### config.mk
export PLATFORM = asap7
export DESIGN_NAME = truth_table_lut_flat
export DESIGN_NICKNAME = d
export VERILOG_FILES = /design/src/rtl/truth_table_lut_pkg.sv /design/src/rtl/truth_table_lut_if.sv /design/src/rtl/truth_table_lut_tt_shift_loader.sv /design/src/rtl/truth_table_lut.sv /design/src/flat_wrapper.sv
export SDC_FILE = /design/constraint.sdc
export NUM_CORES = 1
export LEC_CHECK = 0
export BUFFER_PORTS_ARGS = -buffer_cell BUFx2_ASAP7_75t_R
export CAP_MARGIN = 5
export CORE_MARGIN = 1
export CORE_UTILIZATION = 60
export CORNER = TC
export DETAILED_ROUTE_END_ITERATION = 10
export PLACE_DENSITY = 0.9
export SYNTH_ARGS = -nofsm -noshare
export SYNTH_HDL_FRONTEND = slang
export SYNTH_SLANG_ARGS = --single-unit
### constraint.sdc
# times in ps, capacitances in fF
create_clock -name clk -period 485 [get_ports clk]
set_input_delay 48.5 -clock clk [delete_from_list [all_inputs] [get_ports clk]]
set_output_delay 48.5 -clock clk [all_outputs]
set_load 10 [all_outputs]
### src/rtl/truth_table_lut_pkg.sv
`default_nettype none
// ============================================================================
// Module   : truth_table_pkg
// Brief    : Shared types, constants and helpers for the truth-table LUT.
// Revision : 1.0  initial release
// ============================================================================
package truth_table_pkg;

    localparam int MAX_N_IN = 6;

    typedef enum logic [0:0] {
        IDLE = 1'b0,
        LOAD = 1'b1
    } cfg_state_t;

    function automatic int tt_width(input int n);
        return 1 << n;
    endfunction

endpackage : truth_table_pkg
`default_nettype wire

### src/rtl/truth_table_lut_if.sv
`default_nettype none
// ============================================================================
// Module   : truth_table_lut_if
// Brief    : Evaluation handshake and serial configuration bundle.
// Revision : 1.0  initial release
// ============================================================================
interface truth_table_lut_if #(
    parameter int N_IN = 3
) ();

    logic            in_valid;
    logic            in_ready;
    logic [N_IN-1:0] in_vec;
    logic            out_valid;
    logic            out_ready;
    logic            out_bit;
    logic            cfg_start;
    logic            cfg_valid;
    logic            cfg_bit;
    logic            cfg_busy;
    logic            cfg_done;

    modport master (
        output in_valid, in_vec, out_ready, cfg_start, cfg_valid, cfg_bit,
        input  in_ready, out_valid, out_bit, cfg_busy, cfg_done
    );

    modport slave (
        input  in_valid, in_vec, out_ready, cfg_start, cfg_valid, cfg_bit,
        output in_ready, out_valid, out_bit, cfg_busy, cfg_done
    );

endinterface : truth_table_lut_if
`default_nettype wire

### src/rtl/truth_table_lut_tt_shift_loader.sv
`default_nettype none
// ============================================================================
// Module   : tt_shift_loader
// Brief    : Serial truth-table loader (IDLE/LOAD FSM, counter, shadow word).
//            TT_READBACK_EN adds the o_err aborted-load pulse.
// Revision : 1.0  initial release
// ============================================================================
module tt_shift_loader
    import truth_table_pkg::*;
#(
    parameter int N_IN = 3
) (
    input  wire logic                        clk,
    input  wire logic                        reset,
    input  wire logic                        i_cfg_start,
    input  wire logic                        i_cfg_valid,
    input  wire logic                        i_cfg_bit,
    output logic                             o_busy,
    output logic                             o_done,
    output logic                             o_commit,
    output logic [tt_width(N_IN)-1:0]        o_shadow
`ifdef TT_READBACK_EN
   ,output logic                             o_err
`endif
);

    localparam int                c_tt_w = tt_width(N_IN);
    localparam logic [N_IN:0]     c_last = (N_IN+1)'(c_tt_w - 1);

    cfg_state_t          r_state, w_state_nxt;
    logic [N_IN:0]       r_count, w_count_nxt;
    logic [c_tt_w-1:0]   r_shadow, w_shadow_nxt;
    logic                r_done;
    logic                w_commit;
    logic                w_abort;
`ifdef TT_READBACK_EN
    logic                r_err;
`endif

    always_ff @(posedge clk) begin
        if (reset) begin
            r_state  <= IDLE;
            r_count  <= '0;
            r_shadow <= '0;
            r_done   <= 1'b0;
`ifdef TT_READBACK_EN
            r_err    <= 1'b0;
`endif
        end else begin
            r_state  <= w_state_nxt;
            r_count  <= w_count_nxt;
            r_shadow <= w_shadow_nxt;
            r_done   <= w_commit;
`ifdef TT_READBACK_EN
            r_err    <= w_abort;
`endif
        end
    end

    // A start pulse always wins over a coincident data bit, in either state.
    always_comb begin
        w_state_nxt  = r_state;
        w_count_nxt  = r_count;
        w_shadow_nxt = r_shadow;
        w_commit     = 1'b0;
        w_abort      = 1'b0;
        case (r_state)
            IDLE: begin
                if (i_cfg_start) begin
                    w_state_nxt  = LOAD;
                    w_count_nxt  = '0;
                    w_shadow_nxt = '0;
                end
            end
            LOAD: begin
                if (i_cfg_start) begin
                    w_abort      = 1'b1;
                    w_count_nxt  = '0;
                    w_shadow_nxt = '0;
                end else if (i_cfg_valid) begin
                    w_shadow_nxt = {r_shadow[c_tt_w-2:0], i_cfg_bit};
                    w_count_nxt  = r_count + 1'b1;
                    if (r_count == c_last) begin
                        w_commit    = 1'b1;
                        w_state_nxt = IDLE;
                    end
                end
            end
            default: w_state_nxt = IDLE;
        endcase
    end

    // The shadow handed over is the completed word including the final bit.
    assign o_busy   = (r_state == LOAD);
    assign o_done   = r_done;
    assign o_commit = w_commit;
    assign o_shadow = w_shadow_nxt;
`ifdef TT_READBACK_EN
    assign o_err    = r_err;
`endif

endmodule : tt_shift_loader
`default_nettype wire

### src/rtl/truth_table_lut.sv
`default_nettype none
// ============================================================================
// Module   : truth_table_lut
// Brief    : Reprogrammable N-input Boolean evaluator with registered output.
//            TT_READBACK_EN adds tt_active_o and cfg_err ports.
// Revision : 1.0  initial release
// ============================================================================
module truth_table_lut
    import truth_table_pkg::*;
#(
    parameter int                         N_IN    = 3,
    parameter logic [tt_width(N_IN)-1:0]  INIT_TT = 8'hEC
) (
    input  wire logic                     clk,
    input  wire logic                     reset,
    truth_table_lut_if.slave              tt_bus
`ifdef TT_READBACK_EN
   ,output logic [tt_width(N_IN)-1:0]     tt_active_o
   ,output logic                          cfg_err
`endif
);

    localparam int c_tt_w = tt_width(N_IN);

    generate
        if (N_IN < 1 || N_IN > MAX_N_IN) begin : g_bad_n_in
            $error("truth_table_lut: N_IN out of range");
        end
    endgenerate

    logic [c_tt_w-1:0] r_tt_active;
    logic [c_tt_w-1:0] w_tt_rev;
    logic [c_tt_w-1:0] w_shadow;
    logic              w_commit;
    logic              r_out_valid;
    logic              r_out_bit;
    logic              w_in_ready;
    logic              w_accept;
`ifdef TT_READBACK_EN
    logic              w_err;
`endif

    tt_shift_loader #(
        .N_IN        (N_IN)
    ) u_loader (
        .clk         (clk),
        .reset       (reset),
        .i_cfg_start (tt_bus.cfg_start),
        .i_cfg_valid (tt_bus.cfg_valid),
        .i_cfg_bit   (tt_bus.cfg_bit),
        .o_busy      (tt_bus.cfg_busy),
        .o_done      (tt_bus.cfg_done),
        .o_commit    (w_commit),
        .o_shadow    (w_shadow)
`ifdef TT_READBACK_EN
       ,.o_err       (w_err)
`endif
    );

    // Row 0 sits at the table MSB, so reverse once and index by in_vec.
    generate
        for (genvar gi = 0; gi < c_tt_w; gi++) begin : g_rev
            assign w_tt_rev[gi] = r_tt_active[c_tt_w-1-gi];
        end
    endgenerate

    assign w_in_ready = !r_out_valid || tt_bus.out_ready;
    assign w_accept   = tt_bus.in_valid && w_in_ready;

    always_ff @(posedge clk) begin
        if (reset) begin
            r_tt_active <= INIT_TT;
            r_out_valid <= 1'b0;
            r_out_bit   <= 1'b0;
        end else begin
            if (w_commit) begin
                r_tt_active <= w_shadow;
            end
            if (w_accept) begin
                r_out_valid <= 1'b1;
                r_out_bit   <= w_tt_rev[tt_bus.in_vec];
            end else if (tt_bus.out_ready) begin
                r_out_valid <= 1'b0;
            end
        end
    end

    assign tt_bus.in_ready  = w_in_ready;
    assign tt_bus.out_valid = r_out_valid;
    assign tt_bus.out_bit   = r_out_bit;
`ifdef TT_READBACK_EN
    assign tt_active_o      = r_tt_active;
    assign cfg_err          = w_err;
`endif

endmodule : truth_table_lut
`default_nettype wire

### src/flat_wrapper.sv
// flat-port wrapper written by rule: the top's interface ports become plain ports
module truth_table_lut_flat import truth_table_pkg::*;
#(
    parameter int                         N_IN    = 3,
    parameter logic [tt_width(N_IN)-1:0]  INIT_TT = 8'hEC
)
  (clk, reset, tt_bus_in_valid, tt_bus_in_vec, tt_bus_out_ready, tt_bus_cfg_start, tt_bus_cfg_valid, tt_bus_cfg_bit, tt_bus_in_ready, tt_bus_out_valid, tt_bus_out_bit, tt_bus_cfg_busy, tt_bus_cfg_done);
  truth_table_lut_if #(.N_IN(N_IN)) tt_bus_i ();
  input  wire logic clk;
  input  wire logic reset;
  input wire logic [$bits(tt_bus_i.in_valid)-1:0] tt_bus_in_valid;
  input wire logic [$bits(tt_bus_i.in_vec)-1:0] tt_bus_in_vec;
  input wire logic [$bits(tt_bus_i.out_ready)-1:0] tt_bus_out_ready;
  input wire logic [$bits(tt_bus_i.cfg_start)-1:0] tt_bus_cfg_start;
  input wire logic [$bits(tt_bus_i.cfg_valid)-1:0] tt_bus_cfg_valid;
  input wire logic [$bits(tt_bus_i.cfg_bit)-1:0] tt_bus_cfg_bit;
  output wire logic [$bits(tt_bus_i.in_ready)-1:0] tt_bus_in_ready;
  output wire logic [$bits(tt_bus_i.out_valid)-1:0] tt_bus_out_valid;
  output wire logic [$bits(tt_bus_i.out_bit)-1:0] tt_bus_out_bit;
  output wire logic [$bits(tt_bus_i.cfg_busy)-1:0] tt_bus_cfg_busy;
  output wire logic [$bits(tt_bus_i.cfg_done)-1:0] tt_bus_cfg_done;
  assign tt_bus_i.in_valid = tt_bus_in_valid;
  assign tt_bus_i.in_vec = tt_bus_in_vec;
  assign tt_bus_i.out_ready = tt_bus_out_ready;
  assign tt_bus_i.cfg_start = tt_bus_cfg_start;
  assign tt_bus_i.cfg_valid = tt_bus_cfg_valid;
  assign tt_bus_i.cfg_bit = tt_bus_cfg_bit;
  assign tt_bus_in_ready = tt_bus_i.in_ready;
  assign tt_bus_out_valid = tt_bus_i.out_valid;
  assign tt_bus_out_bit = tt_bus_i.out_bit;
  assign tt_bus_cfg_busy = tt_bus_i.cfg_busy;
  assign tt_bus_cfg_done = tt_bus_i.cfg_done;
  truth_table_lut #(.N_IN(N_IN), .INIT_TT(INIT_TT)) u_core (.clk(clk), .reset(reset), .tt_bus(tt_bus_i));
endmodule
Word-level counts from Yosys, hierarchy flattened
Index checks and enable logic that the tools add are counted.
- add/subtract/negate cells: 1
- order comparisons: 1
- equality and inequality tests: 3
- muxes and demuxes: 21
- bitwise logic cells: 1
- reduce and logical (&&, ||, !) cells: 5
- operators by type and width (operator ; number):
    $mux 8 ; 3
    $pmux 8 s2 ; 1
    $mux 4 ; 3
    $mux 1 ; 11
    $pmux 4 s2 ; 1
    $add 4x1->4 const B ; 1
    $eq 4x3->1 const B ; 1
    $lt 3x4->1 const B ; 1
    $bmux 1 s3 ; 1
    $ne 3x3->1 const B ; 1
    $ne 2x2->1 const B ; 1
    $pmux 1 s2 ; 1
    $reduce_and 2->1 ; 1
    $reduce_bool 2->1 ; 1
    $logic_and 1x1->1 ; 1
    $logic_not 1->1 ; 1
    $logic_or 1x1->1 ; 1
    $not 1->1 ; 1
- flip-flop bits (word level): 24
- input port bits: 10
- output and inout port bits: 5
- logic and storage cells: 39

Logic depth before layout (Yosys ltp)
Gate-level depths: netlist of the first run.
- depth in word-level cells: 5
- depth in mapped cells: 7
- gate-level depth less buffers: 5

Hierarchy
From an unflattened synthesis of the first run, not the netlist that was laid out.
- cells, all modules: 141
- area total of the unflattened synthesis: 17.306 µm²
- modules (own cells, without submodules) (module ; instances ; cells each ; area each (µm²) ; sequential area each (µm²)):
    tt_shift_loader ; 1 ; 80 ; 10.104 ; 4.082
    truth_table_lut ; 1 ; 61 ; 7.203 ; 2.916

Least setup slack after synthesis of the first run
OpenSTA, ideal clock, no wires.
- kind: reg2reg
- start: register u_core.u_loader.r_state (netlist: u_core.u_loader.o_busy)
- end: register u_core.u_loader.r_count[2]
- library setup time: 20.3 ps
- arrival: 251.5 ps
- data required time: 464.7 ps
- setup slack: 213.2 ps
- cell stages (with the launch flop): 6
- path buffers: 0
- clock period less this slack: 271.8 ps
- cells stage by stage: DFFHQNx1 -> INVx1 -> NAND2x1 -> OR3x1 -> NAND2x1 -> AND3x1
- word-level cells in the longest chain between the ends: 3
- elaborated cells on any way between the ends: 5
- those cells by class: eq/ne (2); mux (1); bitwise (1); reduce/logical (1)
- ends and longest elaborated chain (element ; RTL line ; text):
    from (decl) ; truth_table_lut_tt_shift_loader.sv:30 ; cfg_state_t r_state, w_state_nxt;
    from (signal assigned) ; truth_table_lut_tt_shift_loader.sv:50 ; r_state <= w_state_nxt;
    $not 1->1 ; -- ;
    $ne 2x2->1 (no line) ; -- ;
    $reduce_and 2->1 (no line) ; -- ;
    to (signal assigned) ; truth_table_lut_tt_shift_loader.sv:51 ; r_count <= w_count_nxt;
    to (decl) ; truth_table_lut_tt_shift_loader.sv:31 ; logic [N_IN:0] r_count, w_count_nxt;
Several ways; a longest one is shown, not always the timed one.
A chain may end at the register's enable or synchronous reset.

Final worst setup path of the first run
- start: register u_core.u_loader.r_state (netlist: u_core.u_loader.o_busy)
- end: output tt_bus_cfg_busy
- RTL lines (element ; RTL line ; text):
    to (decl) ; flat_wrapper.sv:20 ; output wire logic [$bits(tt_bus_i.cfg_busy)-1:0] tt_bus_cfg_busy;
No word-level cell between the ends.

==> run summary, run 1 <==
IR analysis of the VDD net gives a maximum drop of 3.30 mV. The run finished with clean final reports. After clock tree synthesis, the repair step resized 0 gates. The min-delay analysis places its worst path in the category primary input to flop. The via count of the first global-routing pass is 1043. The cell sitting at the root of the clock tree is a BUFx2. The total cell area at the placement stage came out at 17.7 µm².

Buffers inserted to repair hold after CTS numbered 0. The worst path arrival time is 209 ps. The share of the Yosys chip area taken by registers is 0.435. The M4 routing resource usage after global routing came out at 0.0238. After the last flow step, the layout net total stands at 151. The die is 7.18 µm wide. The final design instance area without fill came out at 18.0 µm².

The tightest hold margin came out at 14.0 ps. The worst path needs 258 ps of the cycle, external delays included. The final clock skew is 4.00 ps. The kind of capture point of the worst setup path is an output port. The synthesized net count came out at 137.

In this run the number of H-tree levels came out at 1. The netlist area before placement came out at 16.1 µm². The core footprint is 24.9 µm². The startpoint type of the worst setup path is a flop.

The worst max-slew margin expressed relative to the limit came out at 0.732. The via density per instance is 5.91. STA puts the critical path data required time at 437 ps.

The number of distinct standard cells referenced by the synthesized netlist came out at 21. The number of antenna diodes in the final layout is 0. The highest achievable clock rate is 3880 MHz. In the post-synthesis netlist, the biggest area contributors are DFFHQNx1 43%, AND2x2 6.5%, AO21x1 6.0%.

Ranked by instance count, the synthesized netlist is headed by 24 x DFFHQNx1, 19 x INVx1, 12 x AND2x2. The first-pass GRT wire length came out at 424 µm. The placer's final routability congestion estimate came out at 0.490. The TritonCTS clock tree is built. The global router's overall resource usage came out at 0.0659. The count of antenna-violating nets left after detailed routing is 0.

Dividing the detail-routed wire length by the instance count gives 1.39 µm. Setup repair after global routing left no endpoint under its margin. The number of slew-limit violations in the final report is 0. Buffers placed on the I/O ports in this run total 14.

The synthesized area per cell is 0.127 µm². The setup path with the least slack is of type flop to output port. The initial utilization of the core area, before any placement, comes to 0.646. The most numerous cell in the Yosys netlist is DFFHQNx1. Of all nets on the critical path, the largest fanout is 8. The fraction of synthesis flops using an asynchronous set or reset pin came out at 0. The static leakage is 15.8 nW. The number of max-cap violations came out at 0. The number of clock buffers added by TritonCTS is 3.

For the pin with the worst max-slew slack, the measured transition is 85.7 ps. The register bit total from synthesis is 24. The M3 routing resource usage after global routing came out at 0.142. After global routing, the most crowded layer is M3. The fill cell instance count of the final layout came out at 140. The longest clock path from root to sink contains 2 buffers. For this design, the sink count on the clock tree is 24.

The final worst-path cycle share came out at 0.531. After floorplanning, the core was divided into 18 placement rows. The number of design rule violations left after detail routing came out at 0. The die covers 51.5 µm². For this run, the number of Yosys warnings is 1.

The largest total area in the synthesized netlist belongs to DFFHQNx1. The areal power density over the cells came out at 5630 mW/mm². The number of vias in the routed layout is 1040. The later-pin clock latency in the skew report is 50 ps.

The final setup TNS came out at 0 ps. The post-CTS setup buffer count is 0. The number of cells produced by synthesis came out at 127. The number of design-rule violations left by the first detailed-router iteration came out at 44.

Relative to the synthesized area, the layout overhead comes to 11.8%. The pin count of the biggest net entering global routing is 14. The count of endpoints failing hold in the final timing report is 0. The number of placed I/O pins came out at 15. Of the post-synthesis cell area, the dominant cell type holds 0.435. In the final layout, the share of cells above drive strength 1 is 0.336. The total global routing overflow came out at 0.

The number of failing setup endpoints in the final timing report came out at 0. The number of iterations in the first detailed-routing pass is 2. The sum of net half-perimeters after detailed placement came out at 197 µm. The total detailed-routing wirelength came out at 244 µm. The overall die height came out at 7.18 µm. The global-route M2 utilization is 0.127. Among all flip-flop cells after synthesis, the most frequent one is DFFHQNx1. After clock tree synthesis, the clock-pin slew on the worst setup and hold paths is 40 ps.
==> layout by cell type, fill, tap and decap left out <==
master,count
OR3x1,10
OAI21x1,1
XNOR2x2,2
AND2x2,12
AND4x1,5
AND3x1,5
NAND2x1,8
OR5x1,1
OAI22x1,1
AO21x1,11
BUFx2,17
DFFHQNx1,24
AOI21x1,5
AND2x4,1
OA211x2,8
BUFx4f,1
OR2x2,5
INVx1,19
AOI211x1,1
NOR2x1,2
INVx3,1
==> layout make-up <==
class / count / area (µm²) / area share
multi-input cells: 78 / 7.68 / 0.427
flip-flops and latches: 24 / 7.00 / 0.389
well taps: 36 / 1.05 / 0.0583
repair buffers: 14 / 1.02 / 0.0567
inverters: 20 / 0.904 / 0.0502
clock buffers: 4 / 0.335 / 0.0186
==> through the flow <==
stage	worst slack (ps)	cells	power [mW]	util
finish	227	176	0.101	0.722
global route	219	176	0.104	0.722
CTS	227	176	0.101	0.722
detailed placement	207	172	0.0765	0.708
global placement	211	172	0.0762	0.708
floorplan	213	127	0.0739	-
==> logic make-up after synthesis <==
logic type	Yosys count	share of synthesized area
buffers and inverters	25	0.0879
and+or+nand+nor	49	0.276
xor gates and xnor gates	2	0.0199
DFF	24	0.435
AOI/OAI and AO/OA	27	0.181
==> registers in the layout, indices dropped and copies added, names as in the netlist <==
name,count
u_core.u_loader.o_busy,1
u_core.r_tt_active,8
u_core.tt_bus.out_bit,1
u_core.u_loader.o_done,1
u_core.tt_bus.out_valid,1
u_core.u_loader.r_shadow,8
u_core.u_loader.r_count,4
==> routing by layer <==
metal  vias up  routed length, µm
M1         446                  -
M2         538                 91
M3          42                127
M4          14                 15
M5           0                  9
M6           0                  0
M7           -                  0
==> report_power, final <==
part           switching [mW]  total (mW)  internal, mW  leakage (nW)
Sequential           0.000793      0.0601        0.0593          5.25
Clock                  0.0174      0.0276        0.0102         0.341
Combinational         0.00827      0.0137       0.00541          10.2
Total                  0.0265       0.101        0.0749          15.8
==> critical path: stages (launching register included) <==
cell	delay, ps
DFFHQNx1	71
INVx1	38
BUFx2	49
==> final timing paths <==
path	from	to	slack, ps	depth (start not counted)
hold / removal	tt_bus_in_valid	u_core.tt_bus.out_valid	14	3
setup / recovery	u_core.u_loader.o_busy	tt_bus_cfg_busy	227	2
hold reg to reg	u_core.r_tt_active[1]	u_core.r_tt_active[1]	58	1
setup reg to reg	u_core.u_loader.o_busy	u_core.r_tt_active[7]	229	4
Note: power is estimated with default switching activity, not from simulation.
==> run 2, diff against run 1 <==
- CORE_UTILIZATION: 60 -> 57
- PLACE_DENSITY: 0.9 -> 0.87
- clock period: 485 -> 250 ps (I/O delays scaled with it)
==> run 2 against run 1 <==
Clock power is 57% higher. Final cell count increased by 4.5%. Count of clock-buffer cells in the layout fell by 1. Die area rose by 3.8%. Design area is 3.0% higher.
==> run summary, run 2 (synthesis results as in run 1) <==
The run finished with clean final reports. Port buffering added 14 buffers. Pin placement for this block handled 15 I/O pins. The core footprint came out at 26.9 µm². The switching component of the power is 0.0487 mW. The per-cell routed wire length is 1.32 µm. The critical path buffer and inverter count came out at 0. The static leakage came out at 16.6 nW. The delay of the slowest critical-path stage came out at 65 ps. The worst setup path is captured at a flop.

The number of slew-limit violations in the final report is 0. The time the worst path needs with I/O delays and setup is 235 ps. The fill cell instance count of the final layout came out at 136.

After the last flow step, the layout net total stands at 158. From synthesis to final layout, the design area changed by 15.1%. The number of CTS-inserted buffers is 3. The count of standard-cell rows is 19. The number of failing setup endpoints in the final timing report is 0. The kind of critical path is flop to flop. The combinational share of power is 0.154.

CTS placed an instance of BUFx2 at the clock tree root. The full die area is 53.5 µm². In this run the critical register-to-register path is launched from u_core.u_loader.r_count[2]. The internal power is 0.140 mW. At the end of routability-driven placement, the weighted congestion stood at 0.472. The overall die height came out at 7.31 µm. The clock slew seen by the registers of the worst setup and hold paths is 36 ps. The commonest non-fill, non-tap cell in the layout is DFFHQNx1.

The post-CTS setup buffer count came out at 0. The path depth of the worst reg2reg path is 4. TritonCTS built the clock tree. The fraction of final layout cells with drive strength greater than 1 came out at 0.377.

The share of total power in the clock network came out at 0.229. The worst path arrival time came out at 271 ps. The sequential cells in the finished layout cover a total of 7.00 µm². The via density per instance is 5.84.

For hold timing, the worst endpoint is u_core.u_loader.o_busy. The number of design-rule violations left by the first detailed-router iteration is 20. The number of sinks handled by clock tree synthesis came out at 24. After layout, the design draws a total of 0.189 mW. The sum of net half-perimeters after detailed placement came out at 196 µm. The slowest stage of the critical path is the DFFHQNx1 cell. The total global routing overflow is 0.

Summed over all failing endpoints, the final setup total negative slack is 0 ps. The largest registers in the layout are u_core.r_tt_active (8), u_core.u_loader.r_shadow (8), u_core.u_loader.r_count (4). In this run the remaining antenna-violating nets after routing total 0. The path class of the tightest hold or removal check is primary input to flop. The initial core utilization came out at 0.599. Of all nets on the critical path, the largest fanout is 10. Of the total power, the share spent switching nets is 0.259. Among cell families on the critical path, the largest total delay comes from simple AND/OR/NAND/NOR gates. After detailed routing, the total wire length is 243 µm. The global router's overall resource usage is 0.0608. The count of cells along the worst hold path came out at 3. Setup repair after global routing left no endpoint under its margin.

The area of the multi-input gates is 7.70 µm². The die is 7.31 µm wide. The end of the worst register-to-register path is u_core.r_tt_active[0].

The pin count of the biggest net entering global routing came out at 13. The number of max-cap violations is 0. In the layout the commonest cells are 24 x DFFHQNx1, 20 x BUFx2, 18 x INVx1, 12 x AND2x2, 11 x AO21x1.

The number of design rule violations left after detail routing is 0. The sequential cell fraction of total power is 0.617. The worst setup path is launched from a flop. The worst-case IR drop observed on VDD is 5.46 mV.

The first-pass GRT wire length is 410 µm. The via count of the first global-routing pass is 1059. The slew at the pin closest to its max-slew limit is 74.0 ps. The count of endpoints failing hold in the final timing report is 0.

The maximum buffer depth of the clock tree came out at 2. The final clock skew is 3.76 ps. The register-to-register path setup slack is 15 ps. Walking the worst path, the cells encountered are OR5x1, OR3x2, NAND2x1, OA211x2. 0 antenna diodes ended up in the layout. The worst hold path begins at tt_bus_cfg_start. The number of iterations in the first detailed-routing pass is 3. The required time at the worst-slack endpoint came out at 286 ps. The tightest hold margin is 11.3 ps.

The number of vias in the routed layout is 1075. The clock reaches the later pin of the worst-skew pair after 47 ps. The highest achievable clock rate came out at 4260 MHz. The maximum level of the CTS H-tree is 1. Headroom to the max-slew limit came out at 0.769. The areal power density over the cells is 10200 mW/mm². The final worst-path cycle share came out at 0.940.
-- run 2: changes by cell type in the layout (fill, tap and decap cells not counted), sizes merged --
| cell | delta |
|---|---|
| BUF | +6 |
-- run 2: metrics by stage --
step | setup WS (ps) | cells | cell area, µm² | util
detailed placement | 5.16 | 178 | 18.1 | 0.673
global route | 7.74 | 184 | 18.5 | 0.690
CTS | 2.43 | 184 | 18.5 | 0.689
global placement | 9.96 | 178 | 18.1 | 0.673
floorplan | 12.9 | 127 | 16.1 | -
finish | 15.0 | 184 | 18.5 | 0.690
-- run 2: final cells by class --
type,count,area share
inverter,20,0.0496
multi-input combinational,78,0.415
timing repair buffer,21,0.0858
sequential,24,0.378
clock buffer,3,0.0118
tap,38,0.0598
-- run 2: repair_timing --
item	4_1_cts	5_1_grt
gates resized for setup	0	1
hold buffers	3	0
hold endpoints to repair	3	0
setup endpoints to repair	0	3
-- run 2: power by group through the flow --
stage | Clock, mW | Combinational [mW] | Sequential [mW]
2_1_floorplan | 0 | 0.0217 | 0.122
3_3_place_gp | 0 | 0.0278 | 0.121
3_5_place_dp | 0 | 0.0281 | 0.121
4_1_cts | 0.0441 | 0.0291 | 0.116
5_1_grt | 0.0467 | 0.0302 | 0.116
6_report | 0.0432 | 0.0290 | 0.116
-- run 2: how the worst max path moves through the flow --
stage | start | end | cells after the start
finish | u_core.u_loader.r_count[2] | u_core.r_tt_active[0] | 4
global route | u_core.u_loader.r_count[2] | u_core.r_tt_active[0] | 4
global placement | u_core.u_loader.r_count[2] | u_core.r_tt_active[0] | 4
CTS | u_core.u_loader.r_count[2] | u_core.r_tt_active[0] | 4
floorplan | u_core.u_loader.o_busy | u_core.u_loader.r_count[2] | 5
detailed placement | u_core.u_loader.r_count[2] | u_core.r_tt_active[0] | 4
-- run 2: tightest hold or removal path, cell delays in order --
cell and delay (ps):
BUFx2 18, INVx1 19, AOI21x1 14
-- run 2: metal layers --
layer / global-route usage / routed length (µm) / up-vias
M7: 0 / 0 / -
M6: 0 / 0 / 0
M5: 0.0241 / 7 / 0
M4: 0.0203 / 19 / 9
M3: 0.130 / 126 / 44
M2: 0.121 / 89 / 563
M1: - / - / 459
==> run 3, diff against run 2 <==
- clock period: 250 -> 222 ps (I/O delays scaled with it)
==> run 3 against run 2 <==
The flow now finishes with violations (negative setup slack). Register-to-register slack worse by 17 ps. Via count is 5.0% higher. Design area rose by 4.3%. Count of clock-buffer cells in the layout up 1. Clock skew rose by 0.87 ps. Largest power group unchanged.
==> run summary, run 3 (synthesis results as in run 1) <==
STA classifies the critical path startpoint as a flop. The core footprint came out at 26.9 µm². Traced cell by cell, the critical path runs through BUFx3, OR3x1, NOR2x1, AND4x1, AO21x1, OR2x2. The fill cell instance count of the final layout is 144. The maximum buffer depth of the clock tree is 2. The worst path arrival time is 262 ps.

The sum of net half-perimeters after detailed placement is 198 µm. The die covers 53.5 µm². In the global route stage, M3 resource usage came out at 0.135. The count of endpoints failing hold in the final timing report was 0. The final reports fail on negative setup slack. The maximum vdd drop is 7.76 mV. For this run, global-route usage on M4 was measured as 0.0211. The count of antenna-violating nets left after detailed routing came out at 0. The via density per instance came out at 5.88.

Measured against its own limit, the worst slew margin works out to 0.769. In the final layout, the registers with the most flip-flops are u_core.r_tt_active (8), u_core.u_loader.r_shadow (8), u_core.u_loader.r_count (4). The worst register-to-register path begins at u_core.u_loader.r_count[2]. The tightest hold margin is 5.65 ps. The final clock skew is 4.62 ps. The first-pass GRT wire length came out at 430 µm. The path with the worst hold slack has its endpoint at u_core.u_loader.o_busy. The maximum level of the CTS H-tree is 1. Clock-pin slew was measured on the worst setup and hold paths at 40 ps. The number of sinks handled by clock tree synthesis is 24. The commonest non-fill, non-tap cell in the layout is DFFHQNx1. The critical path starts at u_core.u_loader.r_count[2]. In the finished design, the share of the clock period the worst path needs comes to 1.01. The number of instances in the placed design came out at 182.

TritonCTS built the clock tree. Data on the critical path is required at its endpoint by 260 ps. The path depth of the worst reg2reg path came out at 6. The number of max-cap violations came out at 0. The later-pin clock latency in the skew report is 49 ps. The endpoint identified for the worst register-to-register timing path is u_core.r_tt_active[6].

The worst setup path is of the flop to flop kind. The overall die height came out at 7.31 µm. Setup repair after global routing could not meet its margin everywhere. At the pin with the least slew margin, the transition time is 74.0 ps. The number of CTS-inserted buffers came out at 3. After floorplanning, the core was divided into 19 placement rows.

After detailed routing, the average wire length per cell comes to 1.32 µm. The number of vias in the routed layout came out at 1129. The first routing iteration left 37 violations. The worst slack after detailed placement came out at 0.0291 ps. The total detailed-routing wirelength is 254 µm. The areal power density over the cells is 11600 mW/mm². The startpoint identified for the worst hold timing path is tt_bus_cfg_start. Clock tree synthesis selected as its root buffer the cell BUFx2. The quantity of I/O buffers inserted on ports is 14. The finished layout holds 192 standard cells, fillers aside. The growth of design area from synthesis to finish came out at 20.1%. In the final layout, the share of cells above drive strength 1 is 0.409.

The floorplan step set the die width to 7.31 µm. The initial utilization of the core area, before any placement, comes to 0.599. The number of failing setup endpoints in the final timing report is 3. The number of slew-limit violations in the final report is 0. The via count of the first global-routing pass is 1082. Leaving out fill and tap cells, the most frequent cells in the layout are 24 x DFFHQNx1, 20 x BUFx2, 18 x INVx1, 12 x AND2x2, 11 x AO21x1.

The delay of the slowest critical-path stage is 61 ps. The setup slack after layout came out at -2.33 ps. The overall power after layout came out at 0.224 mW.

The register-to-register path setup slack is -2 ps. The number of antenna diodes in the final layout is 0. The top fanout value on the critical path is 6. The tightest min-delay check is of the primary input to flop type. For this run, design rule violations remaining after detail routing come to 0. The global router's overall resource usage is 0.0625. STA classifies the critical path endpoint as a flop. The time the worst path needs with I/O delays and setup is 224 ps. The number of placed I/O pins is 15. In the global route stage, M2 resource usage came out at 0.130. The flow ran to the end, but the final reports show violations. The number of iterations in the first detailed-routing pass came out at 2. The pin count of the biggest net entering global routing is 14. At the end of routability-driven placement, the weighted congestion stood at 0.473. Timing would allow up to 4460 MHz. The routing layer with the top usage in global route is M3.

At the end of the flow, the number of nets in the layout was 165. The slowest stage of the critical path is the DFFHQNx1 cell. The total global routing overflow is 0. Counting instances, the worst hold path has a depth of 3. The analysis attributes to cell leakage a power of 18.3 nW.
==> run 3: critical path, delay by kind of cell (launching register included) <==
kind / cells / cell delay, ps
simple gates: 4 / 110
flops: 1 / 61
buf+inv: 1 / 24
compound gates: 1 / 18
==> run 3: stage by stage <==
stage                      util  area [µm²]  setup TNS (ps)
after floorplan               -        16.1           -60.9
after detailed placement  0.689        18.5               0
after CTS                 0.712        19.1               0
final                     0.719        19.3           -5.63
after global placement    0.689        18.5               0
after global routing      0.719        19.3           -40.4
==> run 3: repair_timing <==
action                                 CTS  global route
setup endpoints to repair                2             5
pin swaps                                0             8
cloned                                   0             1
endpoints found under the hold margin    4             0
hold buffers                             3             0
setup buffers                            1             1
resized for setup                        0             2
==> run 3: where the power goes <==
group | switching [mW] | total (mW) | internal [mW]
logic | 0.0192 | 0.0333 | 0.0141
clock network | 0.0375 | 0.0597 | 0.0222
registers | 0.00132 | 0.131 | 0.130
total | 0.0581 | 0.224 | 0.166
==> run 3: cell type report <==
type / count / area [µm²] / share of cell area
Sequential cell: 24 / 7.00 / 0.362
Timing Repair Buffer: 28 / 2.26 / 0.117
Inverter: 20 / 0.933 / 0.0483
Tap cell: 38 / 1.11 / 0.0573
Clock buffer: 4 / 0.335 / 0.0173
Multi-Input combinational cell: 78 / 7.70 / 0.398
==> run 3: worst max-delay path by stage <==
stage | endpoint | cells after the start | slack [ps]
finish | u_core.r_tt_active[6] | 6 | -2
global route | u_core.r_tt_active[3] | 5 | -8
CTS | u_core.r_tt_active[6] | 6 | 0.02
detailed placement | u_core.r_tt_active[7] | 6 | 0.03
global placement | u_core.r_tt_active[7] | 6 | 2
floorplan | u_core.r_tt_active[0] | 5 | -13
==> run 3: metal layers <==
layer	routed length, µm	up-vias
M1	-	474
M2	91	582
M5	6	0
M6	0	0
M4	21	12
M7	0	-
M3	133	61
